==> src/rtl/fg_prog_sequencer_pkg.sv <==
// Shared types and constants for the floating-gate programming sequencer.
package fg_prog_pkg;

  localparam int DRAIN_BITS_DEF = 5;
  localparam int GATE_BITS_DEF  = 2;
  localparam int PLEN_W_DEF     = 16;
  localparam int PCNT_W_DEF     = 8;

  // Decoders are active-low: all ones selects no line at all.
  localparam logic [DRAIN_BITS_DEF-1:0] DRAIN_IDLE_B = '1;
  localparam logic [GATE_BITS_DEF-1:0]  GATE_IDLE_B  = '1;

  typedef enum logic [2:0] {
    ST_IDLE,
    ST_SETUP,
    ST_PULSE,
    ST_GAP,
    ST_RECOVER,
    ST_FINISH
  } state_t;

  // Latched command; pcnt doubles as the remaining-pulse counter.
  typedef struct packed {
    logic [DRAIN_BITS_DEF-1:0] drain;
    logic [GATE_BITS_DEF-1:0]  gate;
    logic [PLEN_W_DEF-1:0]     plen;
    logic [PCNT_W_DEF-1:0]     pcnt;
  } cmd_t;

  function automatic int max_int(input int a, input int b);
    return (a > b) ? a : b;
  endfunction

endpackage

==> src/rtl/fg_prog_sequencer_if.sv <==
// Host-side command/status bundle between the register block and the sequencer.
interface fg_prog_sequencer_if #(
  parameter int DRAIN_BITS = 5,
  parameter int GATE_BITS  = 2,
  parameter int PLEN_W     = 16,
  parameter int PCNT_W     = 8
);
  logic                  cmd_valid;
  logic                  cmd_ready;
  logic [DRAIN_BITS-1:0] cmd_drain;
  logic [GATE_BITS-1:0]  cmd_gate;
  logic [PLEN_W-1:0]     cmd_plen;
  logic [PCNT_W-1:0]     cmd_pcnt;
  logic                  abort;
  logic                  busy;
  logic                  done;
  logic                  err;

  modport master (
    output cmd_valid, cmd_drain, cmd_gate, cmd_plen, cmd_pcnt, abort,
    input  cmd_ready, busy, done, err
  );

  modport slave (
    input  cmd_valid, cmd_drain, cmd_gate, cmd_plen, cmd_pcnt, abort,
    output cmd_ready, busy, done, err
  );
endinterface

==> src/rtl/fg_prog_sequencer_timer.sv <==
// Loadable down-counter that parks at zero; one instance times every
// fixed-length phase of the sequencer.
module fg_prog_timer #(
  parameter int W = 16
) (
  input  logic         clk,
  input  logic         rst_n,
  input  logic         load,
  input  logic [W-1:0] load_val,
  output logic         zero
);
  logic [W-1:0] cnt_q, cnt_d;

  // Load wins over counting; the count stops at zero.
  always_comb begin
    cnt_d = cnt_q;
    if (load) begin
      cnt_d = load_val;
    end else if (cnt_q != '0) begin
      cnt_d = cnt_q - W'(1);
    end
  end

  // Count register.
  always_ff @(posedge clk or negedge rst_n) begin
    if (!rst_n) begin
      cnt_q <= '0;
    end else begin
      cnt_q <= cnt_d;
    end
  end

  assign zero = (cnt_q == '0);
endmodule

==> src/rtl/fg_prog_sequencer.sv <==
// Command-driven programming sequencer: selects one drain line and one gate
// column, then applies a train of timed injection pulses. Every island control
// output is a flop computed from the next state, so nothing glitches and reset
// forces the safe run-mode values asynchronously.
module fg_prog_sequencer
  import fg_prog_pkg::*;
#(
  parameter int DRAIN_BITS = DRAIN_BITS_DEF,
  parameter int GATE_BITS  = GATE_BITS_DEF,
  parameter int NUM_DRAIN  = 20,
  parameter int NUM_GATE   = 4,
  parameter int PLEN_W     = PLEN_W_DEF,
  parameter int PCNT_W     = PCNT_W_DEF,
  parameter int SETTLE_CYC = 4,
  parameter int GAP_CYC    = 2
) (
  input  logic                  clk,
  input  logic                  rst_n,
  fg_prog_sequencer_if.slave    cmd,
  output logic                  prog,
  output logic                  run,
  output logic                  vgsel,
  output logic                  drain_en,
  output logic [DRAIN_BITS-1:0] drain_b,
  output logic                  gate_en,
  output logic [GATE_BITS-1:0]  gate_b
);

  localparam int CNT_W = max_int(PLEN_W, $clog2(max_int(SETTLE_CYC, GAP_CYC) + 1));
  localparam logic [DRAIN_BITS:0] NUM_DRAIN_L = (DRAIN_BITS + 1)'(NUM_DRAIN);
  localparam logic [GATE_BITS:0]  NUM_GATE_L  = (GATE_BITS + 1)'(NUM_GATE);
  // Timer holds "cycles remaining minus one" so zero marks the final cycle.
  localparam logic [CNT_W-1:0] SETTLE_VAL = CNT_W'(SETTLE_CYC - 1);
  localparam logic [CNT_W-1:0] GAP_VAL    = CNT_W'(GAP_CYC - 1);

  state_t              state_q, state_d;
  cmd_t                cmd_q, cmd_d;
  logic                err_flag_q, err_flag_d;
  logic                tmr_load, tmr_zero;
  logic [CNT_W-1:0]    tmr_val, pulse_val;
  logic                addr_bad, in_window;

  logic                  prog_q, prog_d, run_q, run_d, vgsel_q, vgsel_d;
  logic                  drain_en_q, drain_en_d, gate_en_q, gate_en_d;
  logic [DRAIN_BITS-1:0] drain_b_q, drain_b_d;
  logic [GATE_BITS-1:0]  gate_b_q, gate_b_d;
  logic                  busy_q, busy_d, done_q, done_d, err_q, err_d;
  logic                  cmd_ready_q, cmd_ready_d;

  assign addr_bad  = ({1'b0, cmd.cmd_drain} >= NUM_DRAIN_L) ||
                     ({1'b0, cmd.cmd_gate}  >= NUM_GATE_L);
  // A zero pulse length still produces a one-cycle pulse.
  assign pulse_val = (cmd_q.plen == '0) ? '0 : (CNT_W'(cmd_q.plen) - CNT_W'(1));
  assign in_window = (state_q == ST_SETUP) || (state_q == ST_PULSE) || (state_q == ST_GAP);

  fg_prog_timer #(.W(CNT_W)) u_timer (
    .clk      (clk),
    .rst_n    (rst_n),
    .load     (tmr_load),
    .load_val (tmr_val),
    .zero     (tmr_zero)
  );

  // Next-state logic: command capture, phase sequencing, pulse bookkeeping.
  always_comb begin
    state_d    = state_q;
    cmd_d      = cmd_q;
    err_flag_d = err_flag_q;
    tmr_load   = 1'b0;
    tmr_val    = SETTLE_VAL;
    if (in_window && cmd.abort) begin
      // Abort only while the programming rails are up; recovery is always full length.
      state_d    = ST_RECOVER;
      err_flag_d = 1'b1;
      tmr_load   = 1'b1;
    end else begin
      unique case (state_q)
        ST_IDLE: begin
          if (cmd.cmd_valid) begin
            cmd_d.drain = cmd.cmd_drain;
            cmd_d.gate  = cmd.cmd_gate;
            cmd_d.plen  = cmd.cmd_plen;
            cmd_d.pcnt  = cmd.cmd_pcnt;
            err_flag_d  = addr_bad;
            state_d     = addr_bad ? ST_FINISH : ST_SETUP;
            tmr_load    = 1'b1;
          end
        end
        ST_SETUP: begin
          if (tmr_zero) begin
            tmr_load = 1'b1;
            if (cmd_q.pcnt == '0) begin
              state_d = ST_RECOVER;
            end else begin
              state_d = ST_PULSE;
              tmr_val = pulse_val;
            end
          end
        end
        ST_PULSE: begin
          if (tmr_zero) begin
            tmr_load   = 1'b1;
            cmd_d.pcnt = cmd_q.pcnt - PCNT_W'(1);
            if (cmd_q.pcnt > PCNT_W'(1)) begin
              state_d = ST_GAP;
              tmr_val = GAP_VAL;
            end else begin
              state_d = ST_RECOVER;
            end
          end
        end
        ST_GAP: begin
          if (tmr_zero) begin
            state_d  = ST_PULSE;
            tmr_load = 1'b1;
            tmr_val  = pulse_val;
          end
        end
        ST_RECOVER: begin
          if (tmr_zero) begin
            state_d = ST_FINISH;
          end
        end
        ST_FINISH: begin
          state_d = ST_IDLE;
        end
        default: state_d = ST_IDLE;
      endcase
    end
  end

  // Output decode from the next state so the registered outputs track the state.
  always_comb begin
    prog_d      = 1'b0;
    run_d       = 1'b1;
    vgsel_d     = 1'b0;
    drain_en_d  = 1'b0;
    gate_en_d   = 1'b0;
    drain_b_d   = DRAIN_IDLE_B;
    gate_b_d    = GATE_IDLE_B;
    busy_d      = 1'b1;
    done_d      = 1'b0;
    err_d       = 1'b0;
    cmd_ready_d = 1'b0;
    unique case (state_d)
      ST_IDLE: begin
        busy_d      = 1'b0;
        cmd_ready_d = 1'b1;
      end
      ST_SETUP, ST_GAP, ST_PULSE: begin
        run_d      = 1'b0;
        prog_d     = 1'b1;
        vgsel_d    = 1'b1;
        drain_b_d  = ~cmd_d.drain;
        gate_b_d   = ~cmd_d.gate;
        drain_en_d = (state_d == ST_PULSE);
        gate_en_d  = (state_d == ST_PULSE);
      end
      ST_RECOVER: begin
        run_d = 1'b0;
      end
      ST_FINISH: begin
        done_d = 1'b1;
        err_d  = err_flag_d;
      end
      default: ;
    endcase
  end

  // State, command and output registers with safe run-mode reset values.
  always_ff @(posedge clk or negedge rst_n) begin
    if (!rst_n) begin
      state_q     <= ST_IDLE;
      cmd_q       <= '0;
      err_flag_q  <= 1'b0;
      prog_q      <= 1'b0;
      run_q       <= 1'b1;
      vgsel_q     <= 1'b0;
      drain_en_q  <= 1'b0;
      gate_en_q   <= 1'b0;
      drain_b_q   <= DRAIN_IDLE_B;
      gate_b_q    <= GATE_IDLE_B;
      busy_q      <= 1'b0;
      done_q      <= 1'b0;
      err_q       <= 1'b0;
      cmd_ready_q <= 1'b1;
    end else begin
      state_q     <= state_d;
      cmd_q       <= cmd_d;
      err_flag_q  <= err_flag_d;
      prog_q      <= prog_d;
      run_q       <= run_d;
      vgsel_q     <= vgsel_d;
      drain_en_q  <= drain_en_d;
      gate_en_q   <= gate_en_d;
      drain_b_q   <= drain_b_d;
      gate_b_q    <= gate_b_d;
      busy_q      <= busy_d;
      done_q      <= done_d;
      err_q       <= err_d;
      cmd_ready_q <= cmd_ready_d;
    end
  end

  assign prog          = prog_q;
  assign run           = run_q;
  assign vgsel         = vgsel_q;
  assign drain_en      = drain_en_q;
  assign gate_en       = gate_en_q;
  assign drain_b       = drain_b_q;
  assign gate_b        = gate_b_q;
  assign cmd.busy      = busy_q;
  assign cmd.done      = done_q;
  assign cmd.err       = err_q;
  assign cmd.cmd_ready = cmd_ready_q;

endmodule
==> src/flat_wrapper.sv <==
// flat-port wrapper written by rule: the top's interface ports become plain ports
module fg_prog_sequencer_flat import fg_prog_pkg::*;
#(
  parameter int DRAIN_BITS = DRAIN_BITS_DEF,
  parameter int GATE_BITS  = GATE_BITS_DEF,
  parameter int NUM_DRAIN  = 20,
  parameter int NUM_GATE   = 4,
  parameter int PLEN_W     = PLEN_W_DEF,
  parameter int PCNT_W     = PCNT_W_DEF,
  parameter int SETTLE_CYC = 4,
  parameter int GAP_CYC    = 2
)
  (clk, rst_n, prog, run, vgsel, drain_en, drain_b, gate_en, gate_b, cmd_cmd_valid, cmd_cmd_drain, cmd_cmd_gate, cmd_cmd_plen, cmd_cmd_pcnt, cmd_abort, cmd_cmd_ready, cmd_busy, cmd_done, cmd_err);
  fg_prog_sequencer_if #(.DRAIN_BITS(DRAIN_BITS), .GATE_BITS(GATE_BITS), .PLEN_W(PLEN_W), .PCNT_W(PCNT_W)) cmd_i ();
  input  logic clk;
  input  logic rst_n;
  output logic prog;
  output logic run;
  output logic vgsel;
  output logic drain_en;
  output logic [DRAIN_BITS-1:0] drain_b;
  output logic gate_en;
  output logic [GATE_BITS-1:0] gate_b;
  input wire logic [$bits(cmd_i.cmd_valid)-1:0] cmd_cmd_valid;
  input wire logic [$bits(cmd_i.cmd_drain)-1:0] cmd_cmd_drain;
  input wire logic [$bits(cmd_i.cmd_gate)-1:0] cmd_cmd_gate;
  input wire logic [$bits(cmd_i.cmd_plen)-1:0] cmd_cmd_plen;
  input wire logic [$bits(cmd_i.cmd_pcnt)-1:0] cmd_cmd_pcnt;
  input wire logic [$bits(cmd_i.abort)-1:0] cmd_abort;
  output wire logic [$bits(cmd_i.cmd_ready)-1:0] cmd_cmd_ready;
  output wire logic [$bits(cmd_i.busy)-1:0] cmd_busy;
  output wire logic [$bits(cmd_i.done)-1:0] cmd_done;
  output wire logic [$bits(cmd_i.err)-1:0] cmd_err;
  assign cmd_i.cmd_valid = cmd_cmd_valid;
  assign cmd_i.cmd_drain = cmd_cmd_drain;
  assign cmd_i.cmd_gate = cmd_cmd_gate;
  assign cmd_i.cmd_plen = cmd_cmd_plen;
  assign cmd_i.cmd_pcnt = cmd_cmd_pcnt;
  assign cmd_i.abort = cmd_abort;
  assign cmd_cmd_ready = cmd_i.cmd_ready;
  assign cmd_busy = cmd_i.busy;
  assign cmd_done = cmd_i.done;
  assign cmd_err = cmd_i.err;
  fg_prog_sequencer #(.DRAIN_BITS(DRAIN_BITS), .GATE_BITS(GATE_BITS), .NUM_DRAIN(NUM_DRAIN), .NUM_GATE(NUM_GATE), .PLEN_W(PLEN_W), .PCNT_W(PCNT_W), .SETTLE_CYC(SETTLE_CYC), .GAP_CYC(GAP_CYC)) u_core (.clk(clk), .rst_n(rst_n), .cmd(cmd_i), .prog(prog), .run(run), .vgsel(vgsel), .drain_en(drain_en), .drain_b(drain_b), .gate_en(gate_en), .gate_b(gate_b));
endmodule
==> config.mk <==
export PLATFORM = asap7
export DESIGN_NAME = fg_prog_sequencer_flat
export DESIGN_NICKNAME = d
export VERILOG_FILES = /design/src/rtl/fg_prog_sequencer_pkg.sv /design/src/rtl/fg_prog_sequencer_if.sv /design/src/rtl/fg_prog_sequencer_timer.sv /design/src/rtl/fg_prog_sequencer.sv /design/src/flat_wrapper.sv
export SDC_FILE = /design/constraint.sdc
export NUM_CORES = 1
export LEC_CHECK = 0
export BUFFER_PORTS_ARGS = -buffer_cell BUFx2_ASAP7_75t_R
export CORE_UTILIZATION = 28
export CORNER = BC
export CTS_CLUSTER_SIZE = 8
export DETAILED_ROUTE_END_ITERATION = 12
export GPL_ROUTABILITY_DRIVEN = 1
export REMOVE_ABC_BUFFERS = 1
export SLEW_MARGIN = 40
export SYNTH_ARGS = -nofsm -noshare
export SYNTH_HDL_FRONTEND = slang
export SYNTH_SLANG_ARGS = --single-unit
export TNS_END_PERCENT = 30
==> constraint.sdc <==
# times in ps, capacitances in fF
create_clock -name clk -period 310 [get_ports clk]
set_input_delay 31 -clock clk [delete_from_list [all_inputs] [get_ports clk]]
set_output_delay 31 -clock clk [all_outputs]
set_load 0.5 [all_outputs]
Yosys cells after proc, flatten, opt, wreduce, memory -nomap -nowiden
Index checks and enable logic that the tools add are counted.
Word-level totals
  output and inout port bits: 16
  register bits: 65
  input port bits: 35
  word-level logic and storage cells: 92
Cells by class
  add/subtract/negate cells: 3
  muxes and demuxes: 41
  eq/ne operators: 11
  magnitude comparators: 2
  bitwise logic cells: 3
  reductions and logical operators: 16
Operators with widths (count)
  16-bit two-way mux: 8
  31-bit two-way mux: 2
  16-bit case mux with 3 select lines: 1
  16-bit logical NOT: 2
  16-bit by 1-bit subtractor with 16-bit output (second input constant): 2
  3-bit two-way mux: 9
  23-bit two-way mux: 1
  8-bit case mux with 2 select lines: 1
  16-bit nonzero test: 1
  3-bit case mux with 5 select lines: 1
  1-bit two-way mux: 13
  3-bit by 2-bit == test with 1-bit output (second input constant): 4
  3-bit == test (second input constant): 3
  8-bit by 1-bit > comparator with 1-bit output (second input constant): 1
  8-bit logical NOT: 1
  8-bit two-way mux: 1
  8-bit by 1-bit subtractor with 8-bit output (second input constant): 1
  3-bit by 1-bit == test with 1-bit output (second input constant): 2
  3-bit logical NOT: 2
  3-bit OR reduction: 2
  5-bit >= comparator (second input constant): 1
  5-bit two-way mux: 1
  5-bit inverter: 1
  2-bit two-way mux: 2
  other kinds (11): 13

Logic depth before layout (Yosys ltp)
Gate-level depths: netlist of the first run.
  word-level depth: 8
  gate-level depth with buffers: 9
  mapped depth without buffers: 6

Modules after synthesis
From an unflattened synthesis of the first run, not the netlist that was laid out.
Second synthesis, totals
  cell total of the unflattened synthesis: 374
  area total of the unflattened synthesis: 55.185 um2
Modules (own cells, without submodules)
  fg_prog_sequencer: cells an instance 294, area each 41.320 um2, times used 1, seq. area each 18.575 um2
  fg_prog_timer: cells an instance 80, area each 13.866 um2, times used 1, seq. area each 6.065 um2

Worst setup path after synthesis of the first run
Ideal clock, no wire load.
  path type: reg-to-reg
  start point: reg u_core.u_timer.cnt_q[3]
  end point: reg u_core.u_timer.cnt_q[8]
  period minus slack after synthesis: 236.1 ps
  stages on the path, launching flop included: 9
  arrival: 221.5 ps
  setup slack: 73.9 ps
  path buffers: 2
  data required time: 295.4 ps
  setup time: 14.6 ps
  cells stage by stage: DFFASRHQNx1 > AND5x2 > AND4x1 > BUFx6f > AND2x4 > AND4x2 > BUFx3 > AO22x1 > AND2x2
On the way
  longest elaborated chain between the ends: 5
  elaborated cells between the ends (all ways): 13
  those cells by class: add/sub (1); mux (9); reduce/logical (3)
RTL lines
  start, declared: line fg_prog_sequencer_timer.sv:12  | logic [W-1:0] cnt_q, cnt_d;
  start signal, assigned: line fg_prog_sequencer_timer.sv:29  | cnt_q <= cnt_d;
  parallel branches: the longest is 5 deep, another holds 16-bit by 1-bit subtractor with 16-bit output
Parallel ways; which one is timed is not known. The select of a mux whose other input is x is not followed.
A chain may end at the register's enable or synchronous reset.

Worst setup path in the final report of the first run
  start point: reg u_core.u_timer.cnt_q[0]
  end point: reg u_core.u_timer.cnt_q[5]
Same word-level chain as after synthesis.

==> run summary, run 1 <==
Vias per inst = 6.19
IO buf count = 50
Area growth syn-to-layout = 20.6%
Core box area = 192 sq um
# hold bufs at CTS = 21
CP bufs+invs = 0
Number of fill cells = 898
Critical Setup Path Class = flop to flop
First-pass DRT Iterations = 3
Commonest non-fill, non-tap cell in the layout = BUFx2
Synth cell types = 37
PostCTS Resize Cnt = 0
Hpwl dp = 752 um
Largest family of logic cells by synthesized area = simple AND/OR/NAND/NOR gates
Final Max Tran Viols = 0
Post-synthesis adder-cell area fraction = 0
Total power = 0.00166 W
Die X-Extent = 16.0 um
Most frequent cells in the layout = BUFx2, DFFASRHQNx1, TIEHIx1, AO21x1, NAND2x1
Min Tclk post-route = 256 ps
Total negative slack = 0 ps
Tightest Pin Transition = 162 ps
CTS Buf Count = 9
Most used DFF post-synth = DFFASRHQNx1
Max-Cap Viols = 0
Flop and latch count out of synthesis = 65
Worst path slowest cell = DFFASRHQNx1
Synthesized instance count = 365
TritonCTS clock tree = built
Final worst path period share = 0.825
Cell taking the most area after synthesis = DFFASRHQNx1
Slowest cell delay on critical path = 55 ps
Top delay family on crit path = simple AND/OR/NAND/NOR gates
Largest net degree at the start of global routing = 44
Final WL = 1.02 mm
Die Ht = 16.0 um
Setup WS post-layout = 54.3 ps
Setup crit end kind = flop
CTS H-tree lvls = 3
Final Hold Fails = 0
Mapped Area = 54.6 sq um
GRT Overall Usage = 0.0498
Ys Warns = 1
Max Buffers Root-to-Sink = 2
CP max FO = 13
Fin area = 65.9 sq um
Synth area leaders = DFFASRHQNx1, XNOR2x2, AO21x1
Leak = 33.0 nW
Status = completed
Post-route ant nets = 0
Root Buffer = BUFx4
Hold Crit Class = input pin to flop
N_diodes = 0
Seq/Total Area, Yosys = 0.451
Asr flop ratio synth = 1.00
Worst slew margin = 0.493
Clock Pin Slew Worst Setup and Hold Paths = 16 ps
Post-DR wirelength/cell = 1.69 um
I/O pins = 51
Nets = 529
PwrDens = 25,200 nW/um^2
XOR/XNOR share of the synthesized area = 0.0676
Vias in the first global route = 3,443
Post-synthesis compound-gate area fraction = 0.199
1st-iter DRT viols = 72
Reg2reg start = u_core.u_timer.cnt_q[0]
Post-Place Setup Slack = 58.2 ps
Hold Startpoint = cmd_cmd_plen[7]
Layout Skew = 3.44 ps
Vias = 3,721
Synth top area share = 0.451
Critical Path AT = 290 ps
Aggregate global routing overflow = 0
Max Freq = 3910 MHz
Setup crit start = u_core.u_timer.cnt_q[0]
Routability cong. = 0.544
First-pass GRT wire length = 1.65 mm
Maximum VDD drop = 4.76 mV
Final setup fails = 0
Proportion of layout cells with a drive suffix above 1 = 0.365
Critical Path, Cell by Cell = AND5x2 -> AND4x1 -> AND2x4 -> AND4x2 -> AO22x1 -> AND2x2
Placed inst area = 62.3 sq um
Startpoint types = flop
Row cnt = 51
Syn avg cell area = 0.150 sq um
Starting Density = 0.285
Post-CTS setup buffer count = 0
Area of the die = 255 sq um
RSZ-0062 raised after global routing = no
Required @ worst endpoint = 344 ps
Worst-Skew Late Latency = 47 ps
Simple-Gate Fraction of Synth Area = 0.224
Total clock sinks = 65
Residual DRC = 0
==> metal layers <==
| metal | vias up | global-route usage | wire (um) |
|---|---|---|---|
| M1 | 1456 | - | - |
| M2 | 2044 | 0.113 | 423 |
| M3 | 179 | 0.0890 | 455 |
| M4 | 42 | 0.0228 | 89 |
| M5 | 0 | 0.0217 | 47 |
| M6 | 0 | 0 | 0 |
| M7 | - | 0 | 0 |
==> per-stage QoR <==
step,util,instances,hold WS (ps)
2_1_floorplan,-,406,5.21
3_5_place_dp,0.325,562,45.9
6_report,0.343,601,6.72
3_3_place_gp,0.325,562,45.7
4_1_cts,0.343,599,0.161
5_1_grt,0.343,601,3.68
==> area by class of cell <==
| cell class | instances | area [sq um] | share of cell area |
|---|---|---|---|
| Clock buffer | 15 | 1.82 | 0.0277 |
| Clock inverter | 1 | 0.0729 | 0.00111 |
| Inverter | 24 | 1.06 | 0.0162 |
| Multi-Input combinational cell | 252 | 26.8 | 0.406 |
| Sequential cell | 65 | 24.6 | 0.374 |
| Tap cell | 102 | 2.97 | 0.0452 |
| Tie cell | 65 | 2.84 | 0.0432 |
| Timing Repair Buffer | 77 | 5.67 | 0.0861 |
==> report_power, final <==
part	switching (W)	leakage, nW	internal [W]
registers	0.000161	7.46	0.000495
clock network	0.000111	1.51	0.000143
logic	0.000326	24.1	0.000424
total	0.000597	33.0	0.00106
==> cells in the mapped netlist, types with 6 or more instances <==
cell type	number
OA21x2	22
AND2x2	26
AND3x1	24
OAI21x1	6
BUFx2	13
NAND2x1	27
AO22x1	11
AO21x1	33
AOI21x1	11
AND4x1	12
INVx1	23
NOR2x1	21
XNOR2x2	23
DFFASRHQNx1	65
==> final timing paths <==
check                                          endpoint  slack (ps)  cells after the start
worst max-delay path            u_core.u_timer.cnt_q[5]          54                      6
worst min-delay path                   u_core.cmd_q[15]           7                      3
worst max register to register  u_core.u_timer.cnt_q[5]          54                      6
worst min register to register         u_core.cmd_q[30]          47                      2
max in group asynchronous              u_core.cmd_q[23]         212                      2
min in group asynchronous                   u_core.prog          12                      1
==> flip-flops by register name, indices dropped and copies added (netlist names) <==
signal,flops
u_core.cmd_q,31
u_core.u_timer.cnt_q,16
u_core.drain_b,5
u_core.state_q,3
u_core.gate_b,2
u_core.cmd.busy,1
u_core.cmd.cmd_ready,1
u_core.cmd.done,1
u_core.cmd.err,1
u_core.drain_en,1
u_core.err_flag_q,1
u_core.prog,1
u_core.run,1
==> worst reg2reg max path, stage by stage (launching register included) <==
cell	delay (ps)
DFFASRHQNx1	55
AND5x2	39
AND4x1	49
AND2x4	23
AND4x2	37
AO22x1	25
AND2x2	14
==> cell families (layout without fill, tap and decap cells) <==
group | count (synthesis) | after routing
DFF | 65 | 65
xor gates and xnor gates | 23 | 23
other | 1 | 65
buffers and inverters | 47 | 117
AOI/OAI and AO/OA | 99 | 99
and+or+nand+nor | 130 | 130
(Power assumes the default switching activity.)
==> inputs of run 2 (changes only) <==
==> constraint.sdc (replaced) <==
# times in ps, capacitances in fF
create_clock -name clk -period 250 [get_ports clk]
set_input_delay 25 -clock clk [delete_from_list [all_inputs] [get_ports clk]]
set_output_delay 25 -clock clk [all_outputs]
set_load 0.5 [all_outputs]
==> run summary, run 2 (synthesized netlist as in run 1, its figures left out) <==
Worst-Skew Late Latency = 48 ps (about the same)
First-pass DRT Iterations = 4 (+1)
Largest net degree at the start of global routing = 38 (-14%)
CTS H-tree lvls = 3 (unchanged)
Worst slew margin = 0.579 (+0.0860)
Required @ worst endpoint = 283 ps (-61 ps)
Critical Setup Path Class = flop to flop
Row cnt = 51 (unchanged)
Max FFs per register = 31 (unchanged)
RSZ-0062 raised after global routing = no
Min Tclk post-route = 242 ps (-13.8 ps)
M4 Track Usage GR = 0.0209 (-0.00197)
CP endpoint = u_core.u_timer.cnt_q[0]
Final Max Tran Viols = 0 (unchanged)
Final WL = 1.04 mm (+2.9%)
M2 Use GR = 0.122 (+0.00857)
Die X-Extent = 16.0 um (unchanged)
Post-CTS setup buffer count = 0 (unchanged)
Residual DRC = 0 (unchanged)
Hpwl dp = 782 um (+4.0%)
Logic pwr share = 0.486 (+0.034)
Vias = 3,883 (+4.4%)
Worst r2r path cells = 7 (+1)
TritonCTS clock tree = built
Hold Crit Class = input pin to asynchronous set/reset pin
Top delay family on crit path = simple AND/OR/NAND/NOR gates
Reg2reg start = u_core.u_timer.cnt_q[2]
Area growth syn-to-layout = 26.9%
Final worst path period share = 0.968 (+0.143)
Aggregate global routing overflow = 0 (unchanged)
First-pass GRT wire length = 1.74 mm (+5.8%)
Max-Cap Viols = 0 (unchanged)
Die Ht = 16.0 um (unchanged)
Worst path slowest cell = DFFASRHQNx1
Root Buffer = BUFx4
Number of fill cells = 934 (+4.0%)
IO buf count = 50 (unchanged)
Routability cong. = 0.564 (+3.6%)
Sw Share = 0.352 (-0.00779)
M3 GRT Util = 0.0967 (+0.00769)
Area of the die = 255 sq um (unchanged)
# hold bufs at CTS = 37 (+76%)
Max Buffers Root-to-Sink = 2 (unchanged)
N_diodes = 0 (unchanged)
Vias per inst = 6.08 (-1.9%)
Commonest non-fill, non-tap cell in the layout = BUFx2
Critical Path, Cell by Cell = AND5x2 -> AND4x1 -> BUFx3 -> AO21x1 -> AOI21x1 -> INVx1 -> OA211x2
Post-route ant nets = 0 (unchanged)
Core box area = 192 sq um (unchanged)
Post-DR wirelength/cell = 1.63 um (-3.3%)
GRT Overall Usage = 0.0522 (+0.00237)
Placed inst area = 64.2 sq um (+3.1%)
CP max FO = 15 (+2)
Clk pwr share = 0.162 (+0.009)
Startpoint types = flop
Critical Path AT = 275 ps (-15 ps)
GR peak layer = M2
Nets = 567 (+7.2%)
CTS Buf Count = 9 (unchanged)
Setup crit end kind = flop
Max Freq = 4130 MHz (+5.7%)
Maximum VDD drop = 5.29 mV (+11%)
Sw power = 0.000764 W (+28%)
Status = completed
Total negative slack = 0 ps (unchanged)
Post-Place Setup Slack = 14.6 ps (-43.6 ps)
Placed insts = 583 (+3.7%)
Final Hold Fails = 0 (unchanged)
Setup WS post-layout = 8.09 ps (-46.2 ps)
Setup slack, reg-to-reg = 8 ps (-46 ps)
Number of stages on the worst setup path = 7 (+1)
Non-filler instance count after layout = 639 (+6.3%)
PwrDens = 31,300 nW/um^2 (+24%)
M3 WL = 495 um (+8.8%)
Layout Skew = 3.79 ps (+0.347 ps)
Internal = 0.00141 W (+32%)
Top reg by flops = u_core.cmd_q
PostCTS Resize Cnt = 0 (unchanged)
DR WL M4 = 93 um (+4.5%)
Slowest cell delay on critical path = 50 ps (-5 ps)
Setup crit start = u_core.u_timer.cnt_q[2]
Starting Density = 0.285 (unchanged)
Total clock sinks = 65 (unchanged)
Clock Pin Slew Worst Setup and Hold Paths = 17 ps (about the same)
Vias in the first global route = 3,680 (+6.9%)
Fin area = 69.3 sq um (+5.2%)
Routed length on M2 = 422 um (-0.24%)
1st-iter DRT viols = 79 (+9.7%)
Tightest Pin Transition = 135 ps (-27.5 ps)
Leak = 36.2 nW (+9.7%)
Reg power frac = 0.353 (-0.042)
Proportion of layout cells with a drive suffix above 1 = 0.410 (+0.0450)
Critical R2R Capture = u_core.u_timer.cnt_q[0]
Final setup fails = 0 (unchanged)
I/O pins = 51 (unchanged)
CP bufs+invs = 2 (+2)
Most frequent cells in the layout = BUFx2, DFFASRHQNx1, TIEHIx1, AO21x1, NAND2x1
run 2: changes by cell type in the layout (fill, tap and decap cells not counted):
| cell | change |
|---|---|
| BUFx12 | +2 |
| BUFx2 | +15 |
| BUFx3 | +19 |
| BUFx6f | +2 |
| BUFx8 | -1 |
| INVx3 | -1 |
| INVx4 | +2 |
run 2: worst min path at each step:
stage,start,end,slack (ps)
after global routing,cmd_cmd_pcnt[7],u_core.cmd_q[7],0.3
after global placement,cmd_cmd_plen[6],u_core.cmd_q[14],40
final,rst_n,u_core.err_flag_q,1
after CTS,cmd_cmd_plen[3],u_core.cmd_q[11],0.2
after detailed placement,cmd_cmd_plen[1],u_core.cmd_q[9],40
after floorplan,rst_n,u_core.cmd.cmd_ready,-0.8
run 2: cell type report:
type                       instances  area [sq um]  area share
timing repair buffer             115          8.86       0.128
sequential                        65          24.6       0.356
tie                               65          2.84      0.0410
tap                              102          2.97      0.0429
multi-input combinational        252          26.8       0.386
inverter                          24          1.06      0.0154
clock inverter                     2         0.175     0.00252
clock buffer                      14          1.97      0.0284
run 2: stage by stage:
step	total power [W]	util	hold WS, ps
CTS	0.00218	0.360	0.247
floorplan	0.00159	-	-0.792
global placement	0.00181	0.335	39.7
detailed placement	0.00182	0.335	39.9
global route	0.00226	0.361	0.331
finish	0.00217	0.361	1.17
run 2: routing by layer:
layer  part of all wire  up-vias
M7                    0        -
M6                    0        0
M5                0.032        0
M4                0.089       33
M3                 0.47      169
M2                 0.40     2149
M1                    -     1532
run 2: worst register-to-register path: cells and delay by family (launching register included):
kind                   cells  stage delay, ps
AO/OA/AOI/OAI              3              62
buffers and inverters      2              44
AND/OR/NAND/NOR            2              72
flip-flops                 1              50
run 2: power by group through the flow:
stage | combinational (W) | clock (W) | sequential, W
5_1_grt | 0.00111 | 0.000371 | 0.000779
2_1_floorplan | 0.000793 | 0 | 0.000801
6_report | 0.00105 | 0.000351 | 0.000765
3_5_place_dp | 0.00104 | 0 | 0.000777
4_1_cts | 0.00106 | 0.000358 | 0.000768
3_3_place_gp | 0.00103 | 0 | 0.000775
==> inputs of run 3 (changes only) <==
--- a/config.mk
+++ b/config.mk
@@ -5,6 +5,7 @@
 export SDC_FILE = /design/constraint.sdc
 export NUM_CORES = 1
 export LEC_CHECK = 0
+export ABC_CLOCK_PERIOD_IN_PS = 240
 export BUFFER_PORTS_ARGS = -buffer_cell BUFx2_ASAP7_75t_R
 export CORE_UTILIZATION = 28
 export CORNER = BC
==> constraint.sdc (replaced) <==
# times in ps, capacitances in fF
create_clock -name clk -period 240 [get_ports clk]
set_input_delay 24 -clock clk [delete_from_list [all_inputs] [get_ports clk]]
set_output_delay 24 -clock clk [all_outputs]
set_load 0.5 [all_outputs]
==> run summary, run 3 (synthesized netlist as in run 1, its figures left out) <==
Hold Crit Class = input pin to asynchronous set/reset pin
Residual DRC = 0 (unchanged)
Top reg by flops = u_core.cmd_q
TritonCTS clock tree = built
Root Buffer = BUFx4
Fin area = 70.0 sq um (+0.97%)
Critical Path, Cell by Cell = AND5x2 -> BUFx3 -> AND5x1 -> AND4x1 -> XNOR2x2 -> AO22x1 -> AND2x2
Number of fill cells = 946 (+1.3%)
Post-DR wirelength/cell = 1.62 um (-1.1%)
Vias in the first global route = 3,633 (-1.3%)
Max Freq = 4290 MHz (+3.8%)
Clock Pin Slew Worst Setup and Hold Paths = 15 ps (about the same)
Leak = 37.0 nW (+2.0%)
Min Tclk post-route = 233 ps (-8.91 ps)
Placed inst area = 64.7 sq um (+0.77%)
Critical Setup Path Class = flop to flop
Die X-Extent = 16.0 um (unchanged)
Aggregate global routing overflow = 0 (unchanged)
Core box area = 192 sq um (unchanged)
Setup WS post-layout = 7.00 ps (-1.09 ps)
IO buf count = 50 (unchanged)
Routability cong. = 0.569 (+1.0%)
Most frequent cells in the layout = BUFx2, DFFASRHQNx1, TIEHIx1, AO21x1, BUFx3
Max Buffers Root-to-Sink = 2 (unchanged)
Area of the die = 255 sq um (unchanged)
Maximum VDD drop = 6.04 mV (+14%)
Non-filler instance count after layout = 647 (+1.3%)
Worst path slowest cell = DFFASRHQNx1
Required @ worst endpoint = 273 ps (-10 ps)
Post-Place Setup Slack = 5.19 ps (-9.42 ps)
Final worst path period share = 0.971 (+0.00319)
Total power = 0.00227 W (+4.6%)
Total clock sinks = 65 (unchanged)
N_diodes = 0 (unchanged)
Final WL = 1.05 mm (about the same)
Startpoint types = flop
Nets = 576 (+1.6%)
Hpwl dp = 772 um (-1.3%)
Die Ht = 16.0 um (unchanged)
Worst-Skew Late Latency = 48 ps (about the same)
Vias per inst = 6.01 (-1.1%)
CP bufs+invs = 1 (-1)
Worst r2r path cells = 7 (unchanged)
Final Hold Fails = 0 (unchanged)
CP max FO = 5 (-10)
CTS Buf Count = 9 (unchanged)
Starting Density = 0.285 (unchanged)
First-pass DRT Iterations = 3 (-1)
Status = completed
Final Max Tran Viols = 0 (unchanged)
Worst slew margin = 0.568 (-0.0106)
I/O pins = 51 (unchanged)
First-pass GRT wire length = 1.71 mm (-2.0%)
Critical R2R Capture = u_core.u_timer.cnt_q[12]
Placed insts = 588 (+0.86%)
Final setup fails = 0 (unchanged)
Slowest cell delay on critical path = 50 ps (about the same)
Critical Path AT = 266 ps (-9 ps)
PwrDens = 32,400 nW/um^2 (+3.6%)
Setup slack, reg-to-reg = 7 ps (about the same)
Proportion of layout cells with a drive suffix above 1 = 0.420 (+0.0105)
Row cnt = 51 (unchanged)
Largest net degree at the start of global routing = 40 (+5.3%)
Commonest non-fill, non-tap cell in the layout = BUFx2
Top delay family on crit path = simple AND/OR/NAND/NOR gates
Total negative slack = 0 ps (unchanged)
Vias = 3,887 (+0.10%)
RSZ-0062 raised after global routing = no
1st-iter DRT viols = 98 (+24%)
Reg2reg start = u_core.u_timer.cnt_q[2]
Max-Cap Viols = 0 (unchanged)
Max FFs per register = 31 (unchanged)
Setup crit end kind = flop
GRT Overall Usage = 0.0513 (-0.000897)
Tightest Pin Transition = 138 ps (+3.39 ps)
Post-route ant nets = 0 (unchanged)
Layout Skew = 3.47 ps (-0.318 ps)
CTS H-tree lvls = 3 (unchanged)
Area growth syn-to-layout = 28.1%
run 3: changes by cell type in the layout (fill, tap and decap cells not counted), sizes merged:
cell	previous run	this run
BUF	129	138
INV	26	25
run 3: worst max path at each step:
stage	from	to	depth (start not counted)
2_1_floorplan	u_core.state_q[0]	u_core.drain_b[4]	5
3_3_place_gp	u_core.u_timer.cnt_q[2]	u_core.u_timer.cnt_q[0]	7
3_5_place_dp	u_core.u_timer.cnt_q[2]	u_core.u_timer.cnt_q[0]	7
4_1_cts	u_core.u_timer.cnt_q[2]	u_core.u_timer.cnt_q[0]	7
5_1_grt	u_core.u_timer.cnt_q[2]	u_core.u_timer.cnt_q[12]	7
6_report	u_core.u_timer.cnt_q[2]	u_core.u_timer.cnt_q[12]	7
run 3: through the flow:
| step | util | hold WS, ps |
|---|---|---|
| 3_3_place_gp | 0.337 | 38.7 |
| 4_1_cts | 0.363 | 2.08 |
| 2_1_floorplan | - | -1.79 |
| 3_5_place_dp | 0.337 | 38.8 |
| 6_report | 0.365 | 2.79 |
| 5_1_grt | 0.365 | 1.21 |
run 3: final cells by class:
class | count | area [sq um] | share of cell area
multi-input cells | 252 | 26.8 | 0.383
flip-flops and latches | 65 | 24.6 | 0.352
repair buffers | 124 | 9.74 | 0.139
well taps | 102 | 2.97 | 0.0425
tie cells | 65 | 2.84 | 0.0406
clock buffers | 14 | 1.85 | 0.0265
inverters | 24 | 1.06 | 0.0152
clock inverters | 1 | 0.0729 | 0.00104
run 3: metal layers:
metal	wire (um)	track usage
M3	493	0.0959
M5	36	0.0185
M2	430	0.118
M7	0	0
M6	0	0
M4	84	0.0200
run 3: repair_timing:
| action | 4_1_cts | 5_1_grt |
|---|---|---|
| resized for setup | 0 | 1 |
| setup buffers | 0 | 2 |
| hold buffers | 42 | 0 |
| setup endpoints to repair | 0 | 8 |
| endpoints found under the hold margin | 34 | 0 |
run 3: power by group:
part | leakage, nW | switching (W) | internal [W]
logic | 27.9 | 0.000507 | 0.000642
registers | 7.46 | 0.000143 | 0.000639
clock network | 1.57 | 0.000145 | 0.000193
